<file path="config.mk">
export PLATFORM = ihp-sg13g2
export DESIGN_NAME = branch_hazard_ctrl
export DESIGN_NICKNAME = d
export VERILOG_FILES = /design/src/rtl/branch_hazard_ctrl.sv
export SDC_FILE = /design/constraint.sdc
export NUM_CORES = 1
export LEC_CHECK = 0
export BUFFER_PORTS_ARGS = -buffer_cell sg13g2_buf_2
export CORE_UTILIZATION = 30
export CTS_CLUSTER_SIZE = 8
export DETAILED_ROUTE_END_ITERATION = 7
export PLACE_DENSITY = 0.64
export SLEW_MARGIN = 10
export SYNTH_ARGS = -nofsm -noshare
export SYNTH_HDL_FRONTEND = slang
export SYNTH_SLANG_ARGS = --single-unit
</file>
<file path="constraint.sdc">
create_clock -name clk -period 1.2 [get_ports clk]
set_input_delay 0 -clock clk [delete_from_list [all_inputs] [get_ports clk]]
set_output_delay 0 -clock clk [all_outputs]
set_load 0.01 [all_outputs]
</file>
<file path="src/rtl/branch_hazard_ctrl.sv">
// branch_hazard_ctrl: branch squash, load-use stall and jump redirect control with saturating event counters
module branch_hazard_ctrl #(
  parameter int CNT_W = 16
) (
  input  logic             clk,
  input  logic             rst_n,
  input  logic             Branch_EX,
  input  logic             zero_EX,
  input  logic             MemRead_EX,
  input  logic [4:0]       rt_EX,
  input  logic [4:0]       rs_ID,
  input  logic [4:0]       rt_ID,
  input  logic             UseRt_ID,
  input  logic             Jump_ID,
  input  logic             clr_cnt,
  output logic [1:0]       pc_sel,
  output logic             PCWrite,
  output logic             IFID_Write,
  output logic             IFID_Flush,
  output logic             IDEX_Flush,
  output logic [CNT_W-1:0] taken_cnt,
  output logic [CNT_W-1:0] stall_cnt
);
  typedef enum logic [1:0] {RUN = 2'b00, STALL = 2'b01, SQUASH = 2'b10} state_t;
  state_t state_q, state_d;
  logic [CNT_W-1:0] taken_cnt_q, taken_cnt_d, stall_cnt_q, stall_cnt_d;
  logic taken, hazard, fire_taken, fire_stall;
  assign taken  = Branch_EX & zero_EX;
  assign hazard = MemRead_EX & (rt_EX != 5'd0) & ((rt_EX == rs_ID) | (UseRt_ID & (rt_EX == rt_ID)));
  // Next state and pipeline controls; reset overrides so the pipe is frozen and flushed while rst_n is low
  always_comb begin
    state_d    = RUN;
    pc_sel     = 2'b00;
    PCWrite    = 1'b1;
    IFID_Write = 1'b1;
    IFID_Flush = 1'b0;
    IDEX_Flush = 1'b0;
    fire_taken = 1'b0;
    fire_stall = 1'b0;
    case (state_q)
      RUN: begin
        if (taken) begin
          pc_sel     = 2'b01;
          IFID_Flush = 1'b1;
          IDEX_Flush = 1'b1;
          state_d    = SQUASH;
          fire_taken = 1'b1;
        end else if (hazard) begin
          PCWrite    = 1'b0;
          IFID_Write = 1'b0;
          IDEX_Flush = 1'b1;
          state_d    = STALL;
          fire_stall = 1'b1;
        end else if (Jump_ID) begin
          pc_sel     = 2'b10;
          IFID_Flush = 1'b1;
        end
      end
      STALL: begin
        if (Jump_ID) begin
          pc_sel     = 2'b10;
          IFID_Flush = 1'b1;
        end
      end
      default: ;
    endcase
    if (!rst_n) begin
      pc_sel     = 2'b00;
      PCWrite    = 1'b0;
      IFID_Write = 1'b0;
      IFID_Flush = 1'b1;
      IDEX_Flush = 1'b1;
      fire_taken = 1'b0;
      fire_stall = 1'b0;
    end
  end
  // Saturating counters with clear taking priority over a same-cycle increment
  always_comb begin
    taken_cnt_d = clr_cnt ? '0 : (fire_taken && taken_cnt_q != '1) ? taken_cnt_q + CNT_W'(1) : taken_cnt_q;
    stall_cnt_d = clr_cnt ? '0 : (fire_stall && stall_cnt_q != '1) ? stall_cnt_q + CNT_W'(1) : stall_cnt_q;
  end
  // State and counter registers, cleared immediately on reset assertion
  always_ff @(posedge clk or negedge rst_n) begin
    if (!rst_n) begin
      state_q     <= RUN;
      taken_cnt_q <= '0;
      stall_cnt_q <= '0;
    end else begin
      state_q     <= state_d;
      taken_cnt_q <= taken_cnt_d;
      stall_cnt_q <= stall_cnt_d;
    end
  end
  assign taken_cnt = taken_cnt_q;
  assign stall_cnt = stall_cnt_q;
endmodule

</file>
==> impl_metrics.prom, run 1 <==
# TYPE chip_impl_metric gauge
chip_impl_info{name="run_status",value="complete, but fails checks"} 1
chip_impl_info{name="violations",value="negative setup slack"} 1
chip_impl_metric{name="route.layer.metal2.wl",unit="microns"} 4850
chip_impl_metric{name="drt-initial-drc-count",unit=""} 124
chip_impl_metric{name="dpl_hpwl",unit="microns"} 6760
chip_impl_metric{name="grt_pass1_wl",unit="microns"} 13100
chip_impl_metric{name="wl_metal4",unit="microns"} 136
chip_impl_metric{name="finClkSkew",unit="ps"} 6.64
chip_impl_metric{name="dr_total_vias",unit=""} 2153
chip_impl_metric{name="fill_cells",unit=""} 734
chip_impl_info{name="cts.root.buffer_cell",value="sg13g2_buf_4"} 1
chip_impl_metric{name="cap_violations",unit=""} 0
chip_impl_metric{name="worst-path-max-fanout",unit=""} 4
chip_impl_metric{name="timing.final.ws_setup",unit="ps"} -78.4
chip_impl_info{name="post_synthesis_cell_type_with_the_largest_combined_area",value="sg13g2_dfrbpq_1"} 1
chip_impl_metric{name="timing.max_slew.rel_slack",unit=""} 0.885
chip_impl_info{name="worstHoldPathType",value="primary input to asynchronous set/reset pin"} 1
chip_impl_info{name="rr_startpoint",value="state_q[0]"} 1
chip_impl_metric{name="cellInternalPower",unit="uW"} 1900
chip_impl_metric{name="gpl.final_weighted_congestion",unit=""} 0.564
chip_impl_metric{name="timing.final.crit_period",unit="ps"} 1280
chip_impl_metric{name="clkSlewWorstSetupHoldPaths",unit="ps"} 40
chip_impl_info{name="yosys-top-cells-area",value="sg13g2_dfrbpq_1, sg13g2_nor2_1, sg13g2_nand4_1"} 1
chip_impl_metric{name="synthesized_area_per_cell",unit="sq um"} 15.4
chip_impl_metric{name="drive_gt1_frac",unit=""} 0.272
chip_impl_metric{name="metal3_wirelength",unit="microns"} 3960
chip_impl_metric{name="synth_largest_type_area_fraction",unit=""} 0.452
chip_impl_metric{name="dieHeight",unit="microns"} 146
chip_impl_metric{name="fanout_violations",unit=""} 0
chip_impl_metric{name="boundaryPins",unit=""} 61
chip_impl_metric{name="placed_cells",unit=""} 355
chip_impl_metric{name="flop_and_latch_count_out_of_synthesis",unit=""} 34
chip_impl_info{name="layout_commonest_cell",value="sg13g2_buf_1"} 1
chip_impl_metric{name="starting_density_of_the_core",unit=""} 0.316
chip_impl_metric{name="clkSinkCount",unit=""} 34
chip_impl_metric{name="final_clock_period_utilization_by_the_worst_path",unit=""} 1.07
chip_impl_metric{name="netlist_area_before_placement",unit="sq um"} 3690
chip_impl_info{name="cts_tree",value="built"} 1
chip_impl_info{name="leading_cell_types_in_the_layout_fill_and_taps_excluded",value="sg13g2_buf_1, sg13g2_buf_2, sg13g2_nor2_1"} 1
chip_impl_metric{name="final_cell_count_no_fill",unit=""} 397
chip_impl_metric{name="floorplan.die.width",unit="microns"} 146
chip_impl_metric{name="globalRoute.totalOverflow",unit=""} 0
chip_impl_info{name="criticalPathCategory",value="register to register"} 1
chip_impl_metric{name="cts_buffers",unit=""} 9
chip_impl_metric{name="area.growth.synth_to_final",unit="%"} 40.7
chip_impl_metric{name="seqPwrFrac",unit=""} 0.675
chip_impl_metric{name="synthesis.nets",unit=""} 263
chip_impl_metric{name="setup_violations",unit=""} 10
chip_impl_info{name="critPathSlowestCell",value="sg13g2_dfrbpq_1"} 1
chip_impl_info{name="critical-path-top-cell-by-count",value="sg13g2_buf_1"} 1
chip_impl_metric{name="worst_ep_required_time",unit="ps"} 1300
chip_impl_info{name="sort_of_element_at_the_start_of_the_critical_path",value="register"} 1
chip_impl_metric{name="detailedRoute.firstPassIterationCount",unit=""} 4
chip_impl_metric{name="num_rows",unit=""} 28
chip_impl_metric{name="p_clk_frac",unit=""} 0.249
chip_impl_metric{name="antenna_found_initial",unit=""} 0
chip_impl_metric{name="route.detailed.vias_per_inst",unit=""} 5.42
chip_impl_metric{name="cp_slowest_stage_delay",unit="ps"} 190
chip_impl_metric{name="layout.core_utilization",unit=""} 0.444
chip_impl_metric{name="number_of_remaining_drc_errors",unit=""} 0
chip_impl_metric{name="portBuffers",unit=""} 60
chip_impl_info{name="regToRegEndpoint",value="stall_cnt[7]"} 1
chip_impl_info{name="crit_end",value="stall_cnt[7]"} 1
chip_impl_metric{name="antenna_violating_nets_left",unit=""} 0
chip_impl_metric{name="track_usage",unit=""} 0.0542
chip_impl_metric{name="power.net_switching",unit="uW"} 373
chip_impl_metric{name="vias_in_the_first_global_route",unit=""} 2115
chip_impl_metric{name="power_leakage",unit="uW"} 0.427
chip_impl_info{name="critPathCaptureType",value="register"} 1
chip_impl_metric{name="worst-endpoint-arrival",unit="ps"} 1380
chip_impl_info{name="unrepaired_setup_endpoints_after_global_routing",value="yes"} 1
chip_impl_metric{name="ir_worst_vdd",unit="uV"} 6980
chip_impl_metric{name="final_net_count",unit=""} 416
chip_impl_metric{name="powerDensity",unit="nW/um^2"} 438
chip_impl_metric{name="syn_inst",unit=""} 240
chip_impl_metric{name="cts-root-to-sink-buffers",unit=""} 2
chip_impl_metric{name="max_slew.worst_pin.slew",unit="ps"} 287
chip_impl_metric{name="p_sw_frac",unit=""} 0.164
chip_impl_metric{name="detail_route.wl_per_cell",unit="microns"} 22.5
chip_impl_metric{name="grt_max_degree",unit=""} 9
chip_impl_metric{name="synth.lib_cells_used.distinct",unit=""} 28
chip_impl_metric{name="final_max_slew_viol_count",unit=""} 0
chip_impl_metric{name="place_ws",unit="ps"} -37.2
chip_impl_metric{name="floorplan.die_area",unit="sq um"} 21300
chip_impl_metric{name="r2r.worst_path.cells",unit=""} 8
chip_impl_metric{name="hold_viol",unit=""} 0
chip_impl_metric{name="clock_latency",unit="ps"} 230
chip_impl_metric{name="antennaDiodeCount",unit=""} 0
chip_impl_metric{name="timing.fmax",unit="MHz"} 782
chip_impl_metric{name="core_area",unit="sq um"} 11700
chip_impl_info{name="cp-startpoint",value="state_q[0]"} 1
chip_impl_metric{name="worst-r2r-setup-slack",unit="ps"} -80
chip_impl_info{name="worstPathCellList",value="or2_2 > nor4_2 > buf_1 > nand4_1 > buf_2 > buf_1 > or3_1 > a21oi_1"} 1
chip_impl_metric{name="h_tree_lvls",unit=""} 3
chip_impl_metric{name="synth_warnings",unit=""} 1
chip_impl_metric{name="finalWirelength",unit="microns"} 8950
chip_impl_metric{name="n_tap_cell",unit=""} 0
chip_impl_metric{name="synth_sequential_area_ratio",unit=""} 0.452
chip_impl_metric{name="combPwrFrac",unit=""} 0.076
[final cells by class]
class	instances	area [sq um]	share of cell area
inverters	15	81.6	0.0157
clock buffers	9	131	0.0252
multi-input cells	180	1970	0.380
clock inverters	6	32.7	0.00629
repair buffers	153	1300	0.251
flip-flops and latches	34	1670	0.323
[cells by family (layout without fill, tap and decap cells)]
family / Yosys count / after routing / synth area share
xor+xnor: 20 / 20 / 0.0787
mux: 7 / 7 / 0.0344
buf+inv: 26 / 183 / 0.0438
simple gates: 123 / 123 / 0.316
flops: 34 / 34 / 0.452
compound gates: 30 / 30 / 0.0752
[power groups by stage]
stage                     Combinational, uW  Clock (uW)  Sequential, uW
after floorplan                        67.3           0            1560
after global placement                  156           0            1550
after detailed placement                159           0            1550
after CTS                               165         584            1540
after global routing                    194         634            1530
final                                   173         566            1540
[cell usage after synthesis]
cell / n
sg13g2_nand2b_1: 3
sg13g2_nand3b_1: 1
sg13g2_a22oi_1: 1
sg13g2_o21ai_1: 12
sg13g2_or4_1: 1
sg13g2_nand4_1: 15
sg13g2_and2_1: 4
sg13g2_dfrbpq_1: 34
sg13g2_nor4_2: 2
sg13g2_nor4_1: 8
sg13g2_inv_1: 15
sg13g2_or3_1: 7
sg13g2_nand2_1: 9
sg13g2_nand3_1: 8
sg13g2_and3_1: 1
sg13g2_or2_2: 1
sg13g2_buf_1: 11
sg13g2_nand2_2: 1
sg13g2_or2_1: 2
sg13g2_mux2_1: 7
sg13g2_and4_1: 3
sg13g2_a21o_1: 1
sg13g2_xnor2_1: 11
sg13g2_a21oi_1: 16
sg13g2_nor2_1: 32
sg13g2_nor2b_1: 7
sg13g2_xor2_1: 9
sg13g2_nor3_1: 18
[layer usage]
layer	track usage	up-vias	part of all wire
Metal4	0	0	0.015
Metal1	-	1177	-
Metal3	0.0884	33	0.44
Metal2	0.134	943	0.54
Metal5	0	-	0
[worst min-delay path by stage]
stage                          to  cells after the start
floorplan            stall_cnt[0]                      0
global placement    taken_cnt[15]                      2
detailed placement  taken_cnt[15]                      2
CTS                    state_q[1]                      3
global route         stall_cnt[2]                      2
finish               stall_cnt[2]                      2
[critical path, delay by kind of cell, from the launching register on]
kind,cells,cell delay (ps)
simple gates,4,540
buf+inv,3,350
flops,1,190
compound gates,1,70
[sequential cells by signal, indices dropped and copies added, names as in the netlist]
register	count
stall_cnt	16
state_q	2
taken_cnt	16
[repair_timing]
action	in CTS	in global routing
hold buffers	2	1
gates cloned	0	0
pin swaps	2	21
gates resized for setup	2	24
endpoints found under the setup margin	5	25
endpoints found under the hold margin	4	1
setup buffers	3	23
[metrics by stage]
| step | hold WS (ps) | power, uW | TNS (ps) | cell area (sq um) |
|---|---|---|---|---|
| final | 133 | 2280 | -391 | 5190 |
| after global placement | 212 | 1710 | 0 | 4670 |
| after detailed placement | 204 | 1710 | -61.8 | 4670 |
| after floorplan | 95.2 | 1620 | -10.2 | 3700 |
| after global routing | 135 | 2360 | -1130 | 5190 |
| after CTS | 2.30 | 2280 | -2.12 | 4890 |
No activity file was read; power rests on OpenSTA's default activity.
==> run 2: changes to the inputs <==
- CTS_CLUSTER_SIZE: 8 -> 5
- MAX_ROUTING_LAYER: default -> Metal4
==> run 2 against run 1 <==
  * The flow still finishes with violations (negative setup slack)
  * Die area unchanged
  * Clock power about the same
  * Clock skew about the same
==> impl_metrics.prom, run 2 (synthesis results as in run 1) <==
# TYPE chip_impl_metric gauge
chip_impl_metric{name="num_rows",unit=""} 28
chip_impl_metric{name="clkSinkCount",unit=""} 34
chip_impl_metric{name="detail_route.wl_per_cell",unit="microns"} 22.6
chip_impl_metric{name="boundaryPins",unit=""} 61
chip_impl_metric{name="timing.final.crit_period",unit="ps"} 1250
chip_impl_info{name="layout_commonest_cell",value="sg13g2_buf_1"} 1
chip_impl_metric{name="dieHeight",unit="microns"} 146
chip_impl_metric{name="worst-endpoint-arrival",unit="ps"} 1350
chip_impl_metric{name="r2r.worst_path.cells",unit=""} 8
chip_impl_metric{name="gpl.final_weighted_congestion",unit=""} 0.707
chip_impl_metric{name="track_usage",unit=""} 0.0753
chip_impl_metric{name="h_tree_lvls",unit=""} 3
chip_impl_info{name="violations",value="negative setup slack"} 1
chip_impl_metric{name="timing.max_slew.rel_slack",unit=""} 0.880
chip_impl_metric{name="final_max_slew_viol_count",unit=""} 0
chip_impl_info{name="leading_cell_types_in_the_layout_fill_and_taps_excluded",value="sg13g2_buf_1, sg13g2_buf_2, sg13g2_nor2_1"} 1
chip_impl_info{name="run_status",value="complete, but fails checks"} 1
chip_impl_metric{name="antenna_violating_nets_left",unit=""} 0
chip_impl_info{name="worstHoldPathType",value="primary input to register"} 1
chip_impl_info{name="sort_of_element_at_the_start_of_the_critical_path",value="register"} 1
chip_impl_metric{name="finClkSkew",unit="ps"} 6.58
chip_impl_info{name="worstPathCellList",value="or2_2 > nor4_2 > buf_1 > nand4_1 > buf_2 > buf_1 > or3_1 > a21oi_1"} 1
chip_impl_metric{name="clkSlewWorstSetupHoldPaths",unit="ps"} 40
chip_impl_metric{name="grt_pass1_wl",unit="microns"} 13100
chip_impl_metric{name="timing.fmax",unit="MHz"} 797
chip_impl_metric{name="core_area",unit="sq um"} 11700
chip_impl_metric{name="fanout_violations",unit=""} 0
chip_impl_metric{name="finalWirelength",unit="microns"} 8820
chip_impl_metric{name="timing.final.ws_setup",unit="ps"} -54.9
chip_impl_metric{name="portBuffers",unit=""} 60
chip_impl_info{name="criticalPathCategory",value="register to register"} 1
chip_impl_metric{name="ir_worst_vdd",unit="uV"} 6280
chip_impl_metric{name="drt-initial-drc-count",unit=""} 106
chip_impl_info{name="critPathCaptureType",value="register"} 1
chip_impl_metric{name="floorplan.die_area",unit="sq um"} 21300
chip_impl_metric{name="clock_latency",unit="ps"} 230
chip_impl_metric{name="cts_buffers",unit=""} 9
chip_impl_metric{name="dr_total_vias",unit=""} 2122
chip_impl_metric{name="n_tap_cell",unit=""} 0
chip_impl_metric{name="dpl_hpwl",unit="microns"} 6760
chip_impl_metric{name="cp_slowest_stage_delay",unit="ps"} 180
chip_impl_metric{name="floorplan.die.width",unit="microns"} 146
chip_impl_metric{name="detailedRoute.firstPassIterationCount",unit=""} 4
chip_impl_metric{name="vias_in_the_first_global_route",unit=""} 2122
chip_impl_metric{name="max_slew.worst_pin.slew",unit="ps"} 301
chip_impl_metric{name="final_net_count",unit=""} 410
chip_impl_metric{name="final_clock_period_utilization_by_the_worst_path",unit=""} 1.05
chip_impl_metric{name="cts-root-to-sink-buffers",unit=""} 2
chip_impl_info{name="critPathSlowestCell",value="sg13g2_dfrbpq_1"} 1
chip_impl_metric{name="worst_ep_required_time",unit="ps"} 1300
chip_impl_metric{name="placed_cells",unit=""} 355
chip_impl_info{name="cts_tree",value="built"} 1
chip_impl_metric{name="route.detailed.vias_per_inst",unit=""} 5.43
chip_impl_metric{name="grt_max_degree",unit=""} 9
chip_impl_metric{name="power_leakage",unit="uW"} 0.430
chip_impl_metric{name="drive_gt1_frac",unit=""} 0.274
chip_impl_info{name="cts.root.buffer_cell",value="sg13g2_buf_4"} 1
chip_impl_metric{name="place_ws",unit="ps"} -37.2
chip_impl_metric{name="worst-path-max-fanout",unit=""} 4
chip_impl_info{name="rr_startpoint",value="state_q[0]"} 1
chip_impl_metric{name="starting_density_of_the_core",unit=""} 0.316
chip_impl_metric{name="final_cell_count_no_fill",unit=""} 391
chip_impl_info{name="whs_endpoint",value="state_q[1]"} 1
chip_impl_metric{name="setup_violations",unit=""} 8
chip_impl_info{name="hold_path_startpoint",value="zero_EX"} 1
chip_impl_info{name="unrepaired_setup_endpoints_after_global_routing",value="yes"} 1
chip_impl_info{name="critical-path-top-cell-by-count",value="sg13g2_buf_1"} 1
chip_impl_info{name="regToRegEndpoint",value="stall_cnt[7]"} 1
chip_impl_metric{name="globalRoute.totalOverflow",unit=""} 0
chip_impl_metric{name="area.growth.synth_to_final",unit="%"} 39.1
chip_impl_metric{name="antennaDiodeCount",unit=""} 0
chip_impl_metric{name="antenna_found_initial",unit=""} 0
chip_impl_metric{name="number_of_remaining_drc_errors",unit=""} 0
chip_impl_metric{name="cap_violations",unit=""} 0
chip_impl_metric{name="powerDensity",unit="nW/um^2"} 443
chip_impl_metric{name="hold_viol",unit=""} 0
chip_impl_metric{name="worst-r2r-setup-slack",unit="ps"} -50
chip_impl_metric{name="holdPathStages",unit=""} 3
[run 2: cell types whose count changed in the layout (fill, tap and decap cells not counted), sizes merged]
cell,change
dlygate4sd3,-1
buf,-5
[run 2: worst max-delay path by stage]
stage                             start  cells after the start            end  slack [ps]
after floorplan           taken_cnt[10]                      5   taken_cnt[2]         -10
after global placement       state_q[1]                      6   stall_cnt[2]          20
final                        state_q[0]                      8   stall_cnt[7]         -50
after detailed placement     state_q[1]                      6   stall_cnt[2]         -40
after global routing         state_q[0]                      7   stall_cnt[6]        -110
after CTS                  stall_cnt[1]                      6  stall_cnt[12]          -2
[run 2: cell type report]
| class | instances | area, sq um |
|---|---|---|
| clock inverters | 6 | 32.7 |
| repair buffers | 147 | 1230 |
| fillers | 736 | 6560 |
| inverters | 15 | 81.6 |
| flip-flops and latches | 34 | 1680 |
| multi-input cells | 180 | 1980 |
| clock buffers | 9 | 131 |
[run 2: stage by stage]
step / hold slack, ps / total power [uW] / cell area (sq um) / TNS (ps) / utilization
after floorplan: 95.2 / 1620 / 3700 / -10.2 / -
after global placement: 212 / 1710 / 4670 / 0 / 0.399
after detailed placement: 204 / 1710 / 4670 / -61.8 / 0.399
after CTS: 2.30 / 2280 / 4890 / -2.12 / 0.419
after global routing: 1.81 / 2360 / 5130 / -889 / 0.439
final: 12.4 / 2270 / 5130 / -216 / 0.439
[run 2: worst max-delay path, delay by kind of cell (launching register included)]
| family | cells | cell delay [ps] |
|---|---|---|
| simple gates | 4 | 540 |
| compound gates | 1 | 70 |
| buf+inv | 3 | 340 |
| flops | 1 | 180 |
[run 2: power breakdown]
| part | switching (uW) | internal, uW |
|---|---|---|
| clock | 278 | 289 |
| combinational | 94.8 | 72.6 |
| sequential | 1.26 | 1540 |
[run 2: per-layer routing]
metal   vias up  routed length (microns)  GRT usage
Metal5        -                        0          -
Metal4        0                       87          0
Metal3       22                     3940     0.0886
Metal2      931                     4790      0.133
Metal1     1169                        -          -
[run 2: repair_timing]
item,4_1_cts,5_1_grt
pin swaps,2,18
hold buffers,2,0
setup endpoints to repair,5,25
resized for setup,2,25
cloned,0,0
hold endpoints to repair,4,0
setup buffers,3,18
==> run 3: changes to the inputs <==
- BUFFER_PORTS_ARGS: -buffer_cell sg13g2_buf_2 -> default
- DONT_BUFFER_PORTS: default -> 1
- PLACE_DENSITY: 0.64 -> 0.58
==> run 3 against run 2 <==
  * The run ends with negative hold slack, negative setup slack unresolved
  * Global-route usage decreased by 0.16 points
  * Sequential cell count unchanged
  * Register-to-register slack improved by 40 ps
  * Combinational power decreased by 22%
  * Clock power decreased by 0.7%
  * Worst hold slack got worse by 190 ps
  * Critical endpoint is now stall_cnt[8]
  * Largest cell class unchanged
==> impl_metrics.prom, run 3 (synthesis results as in run 1) <==
# TYPE chip_impl_metric gauge
chip_impl_info{name="run_status",value="complete, but fails checks"} 1
chip_impl_info{name="violations",value="negative hold slack, negative setup slack"} 1
chip_impl_metric{name="cellInternalPower",unit="uW"} 1880
chip_impl_metric{name="clkSlewWorstSetupHoldPaths",unit="ps"} 40
chip_impl_metric{name="p_sw_frac",unit=""} 0.155
chip_impl_metric{name="number_of_remaining_drc_errors",unit=""} 0
chip_impl_info{name="cts.root.buffer_cell",value="sg13g2_buf_4"} 1
chip_impl_metric{name="max_slew.worst_pin.slew",unit="ps"} 354
chip_impl_metric{name="timing.fmax",unit="MHz"} 821
chip_impl_info{name="critPathSlowestCell",value="sg13g2_nor4_2"} 1
chip_impl_metric{name="multi_input_area",unit="sq um"} 1970
chip_impl_info{name="sort_of_element_at_the_start_of_the_critical_path",value="register"} 1
chip_impl_metric{name="timing.setup.tns",unit="ps"} -30.8
chip_impl_metric{name="power_leakage",unit="uW"} 0.454
chip_impl_info{name="cts_tree",value="built"} 1
chip_impl_info{name="criticalPathCategory",value="register to register"} 1
chip_impl_metric{name="timing.max_slew.rel_slack",unit=""} 0.859
chip_impl_metric{name="dieHeight",unit="microns"} 146
chip_impl_metric{name="floorplan.die.width",unit="microns"} 146
chip_impl_metric{name="detailedRoute.firstPassIterationCount",unit=""} 4
chip_impl_metric{name="post_dp_cell_area",unit="sq um"} 4020
chip_impl_metric{name="power.net_switching",unit="uW"} 345
chip_impl_metric{name="n_tap_cell",unit=""} 0
chip_impl_metric{name="final_net_count",unit=""} 355
chip_impl_metric{name="drive_gt1_frac",unit=""} 0.131
chip_impl_metric{name="h_tree_lvls",unit=""} 3
chip_impl_info{name="unrepaired_setup_endpoints_after_global_routing",value="yes"} 1
chip_impl_metric{name="antenna_found_initial",unit=""} 0
chip_impl_metric{name="hold_viol",unit=""} 23
chip_impl_metric{name="antenna_violating_nets_left",unit=""} 0
chip_impl_metric{name="final_clock_period_utilization_by_the_worst_path",unit=""} 1.01
chip_impl_metric{name="floorplan.die_area",unit="sq um"} 21300
chip_impl_metric{name="timing.final.crit_period",unit="ps"} 1220
chip_impl_metric{name="worst-endpoint-arrival",unit="ps"} 1320
chip_impl_info{name="leading_cell_types_in_the_layout_fill_and_taps_excluded",value="sg13g2_buf_1, sg13g2_dfrbpq_1, sg13g2_nor2_1"} 1
chip_impl_metric{name="vias_in_the_first_global_route",unit=""} 1924
chip_impl_metric{name="portBuffers",unit=""} 0
chip_impl_metric{name="powerDensity",unit="nW/um^2"} 467
chip_impl_metric{name="layout.core_utilization",unit=""} 0.409
chip_impl_metric{name="ir_worst_vdd",unit="uV"} 6410
chip_impl_metric{name="route.detailed.vias_per_inst",unit=""} 5.81
chip_impl_metric{name="cp_slowest_stage_delay",unit="ps"} 200
chip_impl_metric{name="grt_pass1_wl",unit="microns"} 12700
chip_impl_metric{name="track_usage",unit=""} 0.0736
chip_impl_metric{name="globalRoute.totalOverflow",unit=""} 0
chip_impl_metric{name="area.growth.synth_to_final",unit="%"} 29.6
chip_impl_metric{name="timing.final.ws_setup",unit="ps"} -17.3
chip_impl_metric{name="num_rows",unit=""} 28
chip_impl_metric{name="grt_max_degree",unit=""} 39
chip_impl_metric{name="fanout_violations",unit=""} 0
chip_impl_metric{name="holdBufCountCts",unit=""} 19
chip_impl_metric{name="fill_cells",unit=""} 730
chip_impl_metric{name="ff_latch_area",unit="sq um"} 1670
chip_impl_metric{name="finClkSkew",unit="ps"} 7.25
chip_impl_metric{name="cts-root-to-sink-buffers",unit=""} 2
chip_impl_metric{name="drt-initial-drc-count",unit=""} 115
chip_impl_metric{name="worst_ep_required_time",unit="ps"} 1310
chip_impl_metric{name="cts_buffers",unit=""} 9
chip_impl_metric{name="dpl_hpwl",unit="microns"} 6020
chip_impl_metric{name="final_max_slew_viol_count",unit=""} 0
chip_impl_info{name="layout_commonest_cell",value="sg13g2_buf_1"} 1
chip_impl_metric{name="dr_total_vias",unit=""} 1952
chip_impl_metric{name="finalWirelength",unit="microns"} 8520
chip_impl_metric{name="detail_route.wl_per_cell",unit="microns"} 25.4
chip_impl_metric{name="boundaryPins",unit=""} 61
chip_impl_metric{name="starting_density_of_the_core",unit=""} 0.316
chip_impl_metric{name="antennaDiodeCount",unit=""} 0
chip_impl_metric{name="cap_violations",unit=""} 0
chip_impl_metric{name="core_area",unit="sq um"} 11700
chip_impl_metric{name="gpl.final_weighted_congestion",unit=""} 0.701
chip_impl_metric{name="combPwrFrac",unit=""} 0.058
chip_impl_info{name="worstPathCellList",value="or2_2 > nor4_2 > nand4_1 > buf_2 > nor3_1 > mux2_1"} 1
chip_impl_metric{name="seqPwrFrac",unit=""} 0.689
chip_impl_metric{name="setup_violations",unit=""} 2
chip_impl_metric{name="p_clk_frac",unit=""} 0.253
chip_impl_metric{name="clock_latency",unit="ps"} 230
chip_impl_info{name="critPathCaptureType",value="register"} 1
chip_impl_info{name="worstHoldPathType",value="primary input to register"} 1
chip_impl_metric{name="final_cell_area",unit="sq um"} 4780
chip_impl_metric{name="worst-path-max-fanout",unit=""} 5
chip_impl_metric{name="clkSinkCount",unit=""} 34
chip_impl_metric{name="fin_worst_hold_slack",unit="ps"} -175
==> run 3: cell types whose count changed in the layout (fill, tap and decap cells not counted) <==
cell	change
sg13g2_a21oi_1	+1
sg13g2_a21oi_2	-1
sg13g2_buf_1	-15
sg13g2_buf_2	-59
sg13g2_buf_4	+2
sg13g2_dfrbpq_1	+4
sg13g2_dfrbpq_2	-4
sg13g2_dlygate4sd3_1	+17
sg13g2_nor3_1	+3
sg13g2_nor3_2	-3
sg13g2_nor4_1	-2
sg13g2_nor4_2	+2
==> run 3: what timing repair did <==
item	in CTS	in global routing
setup endpoints to repair	8	26
gates cloned	0	0
hold endpoints to repair	67	23
gates resized for setup	4	18
pin swaps	4	16
setup buffers	4	10
==> run 3: critical path: cells and delay by family (launching register included) <==
kind	cells	cell delay [ps]
AND/OR/NAND/NOR	4	610
buffers and inverters	1	140
multiplexers	1	180
flip-flops	1	180
==> run 3: per-stage QoR <==
step / total power, uW / cells / hold slack [ps] / setup slack (ps)
2_1_floorplan: 1620 / 240 / 95.2 / -10.2
3_3_place_gp: 1640 / 283 / 68.5 / -22.7
3_5_place_dp: 1640 / 283 / 70.5 / -25.1
4_1_cts: 2240 / 321 / -178 / 0.511
5_1_grt: 2300 / 336 / -196 / -110
6_report: 2230 / 336 / -175 / -17.3
==> run 3: power groups by stage <==
stage	Clock [uW]	Sequential (uW)	Combinational [uW]
2_1_floorplan	0	1560	67.3
3_3_place_gp	0	1550	80.4
3_5_place_dp	0	1550	81.9
4_1_cts	575	1540	123
5_1_grt	622	1530	144
6_report	564	1540	130
==> run 3: area by class of cell <==
| type | count | area share |
|---|---|---|
| inverters | 15 | 0.0171 |
| repair buffers | 92 | 0.187 |
| clock inverters | 6 | 0.00683 |
| flip-flops and latches | 34 | 0.349 |
| clock buffers | 9 | 0.0273 |
| multi-input cells | 180 | 0.412 |
==> run 3: final timing paths <==
check | start | endpoint | slack, ps | cells after the start
max | state_q[0] | stall_cnt[8] | -20 | 6
min | clr_cnt | stall_cnt[11] | -180 | 1
max reg2reg | state_q[0] | stall_cnt[8] | -20 | 6
min reg2reg | taken_cnt[15] | taken_cnt[15] | 370 | 2
max in group asynchronous | rst_n | stall_cnt[9] | 310 | 3
min in group asynchronous | rst_n | state_q[1] | 320 | 1
==> run 3: layer usage <==
| layer | global-route usage | vias up | wire length, microns |
|---|---|---|---|
| Metal1 | - | 1062 | - |
| Metal3 | 0.0879 | 22 | 3870 |
| Metal5 | - | - | 0 |
| Metal4 | 0 | 0 | 82 |
| Metal2 | 0.128 | 868 | 4570 |
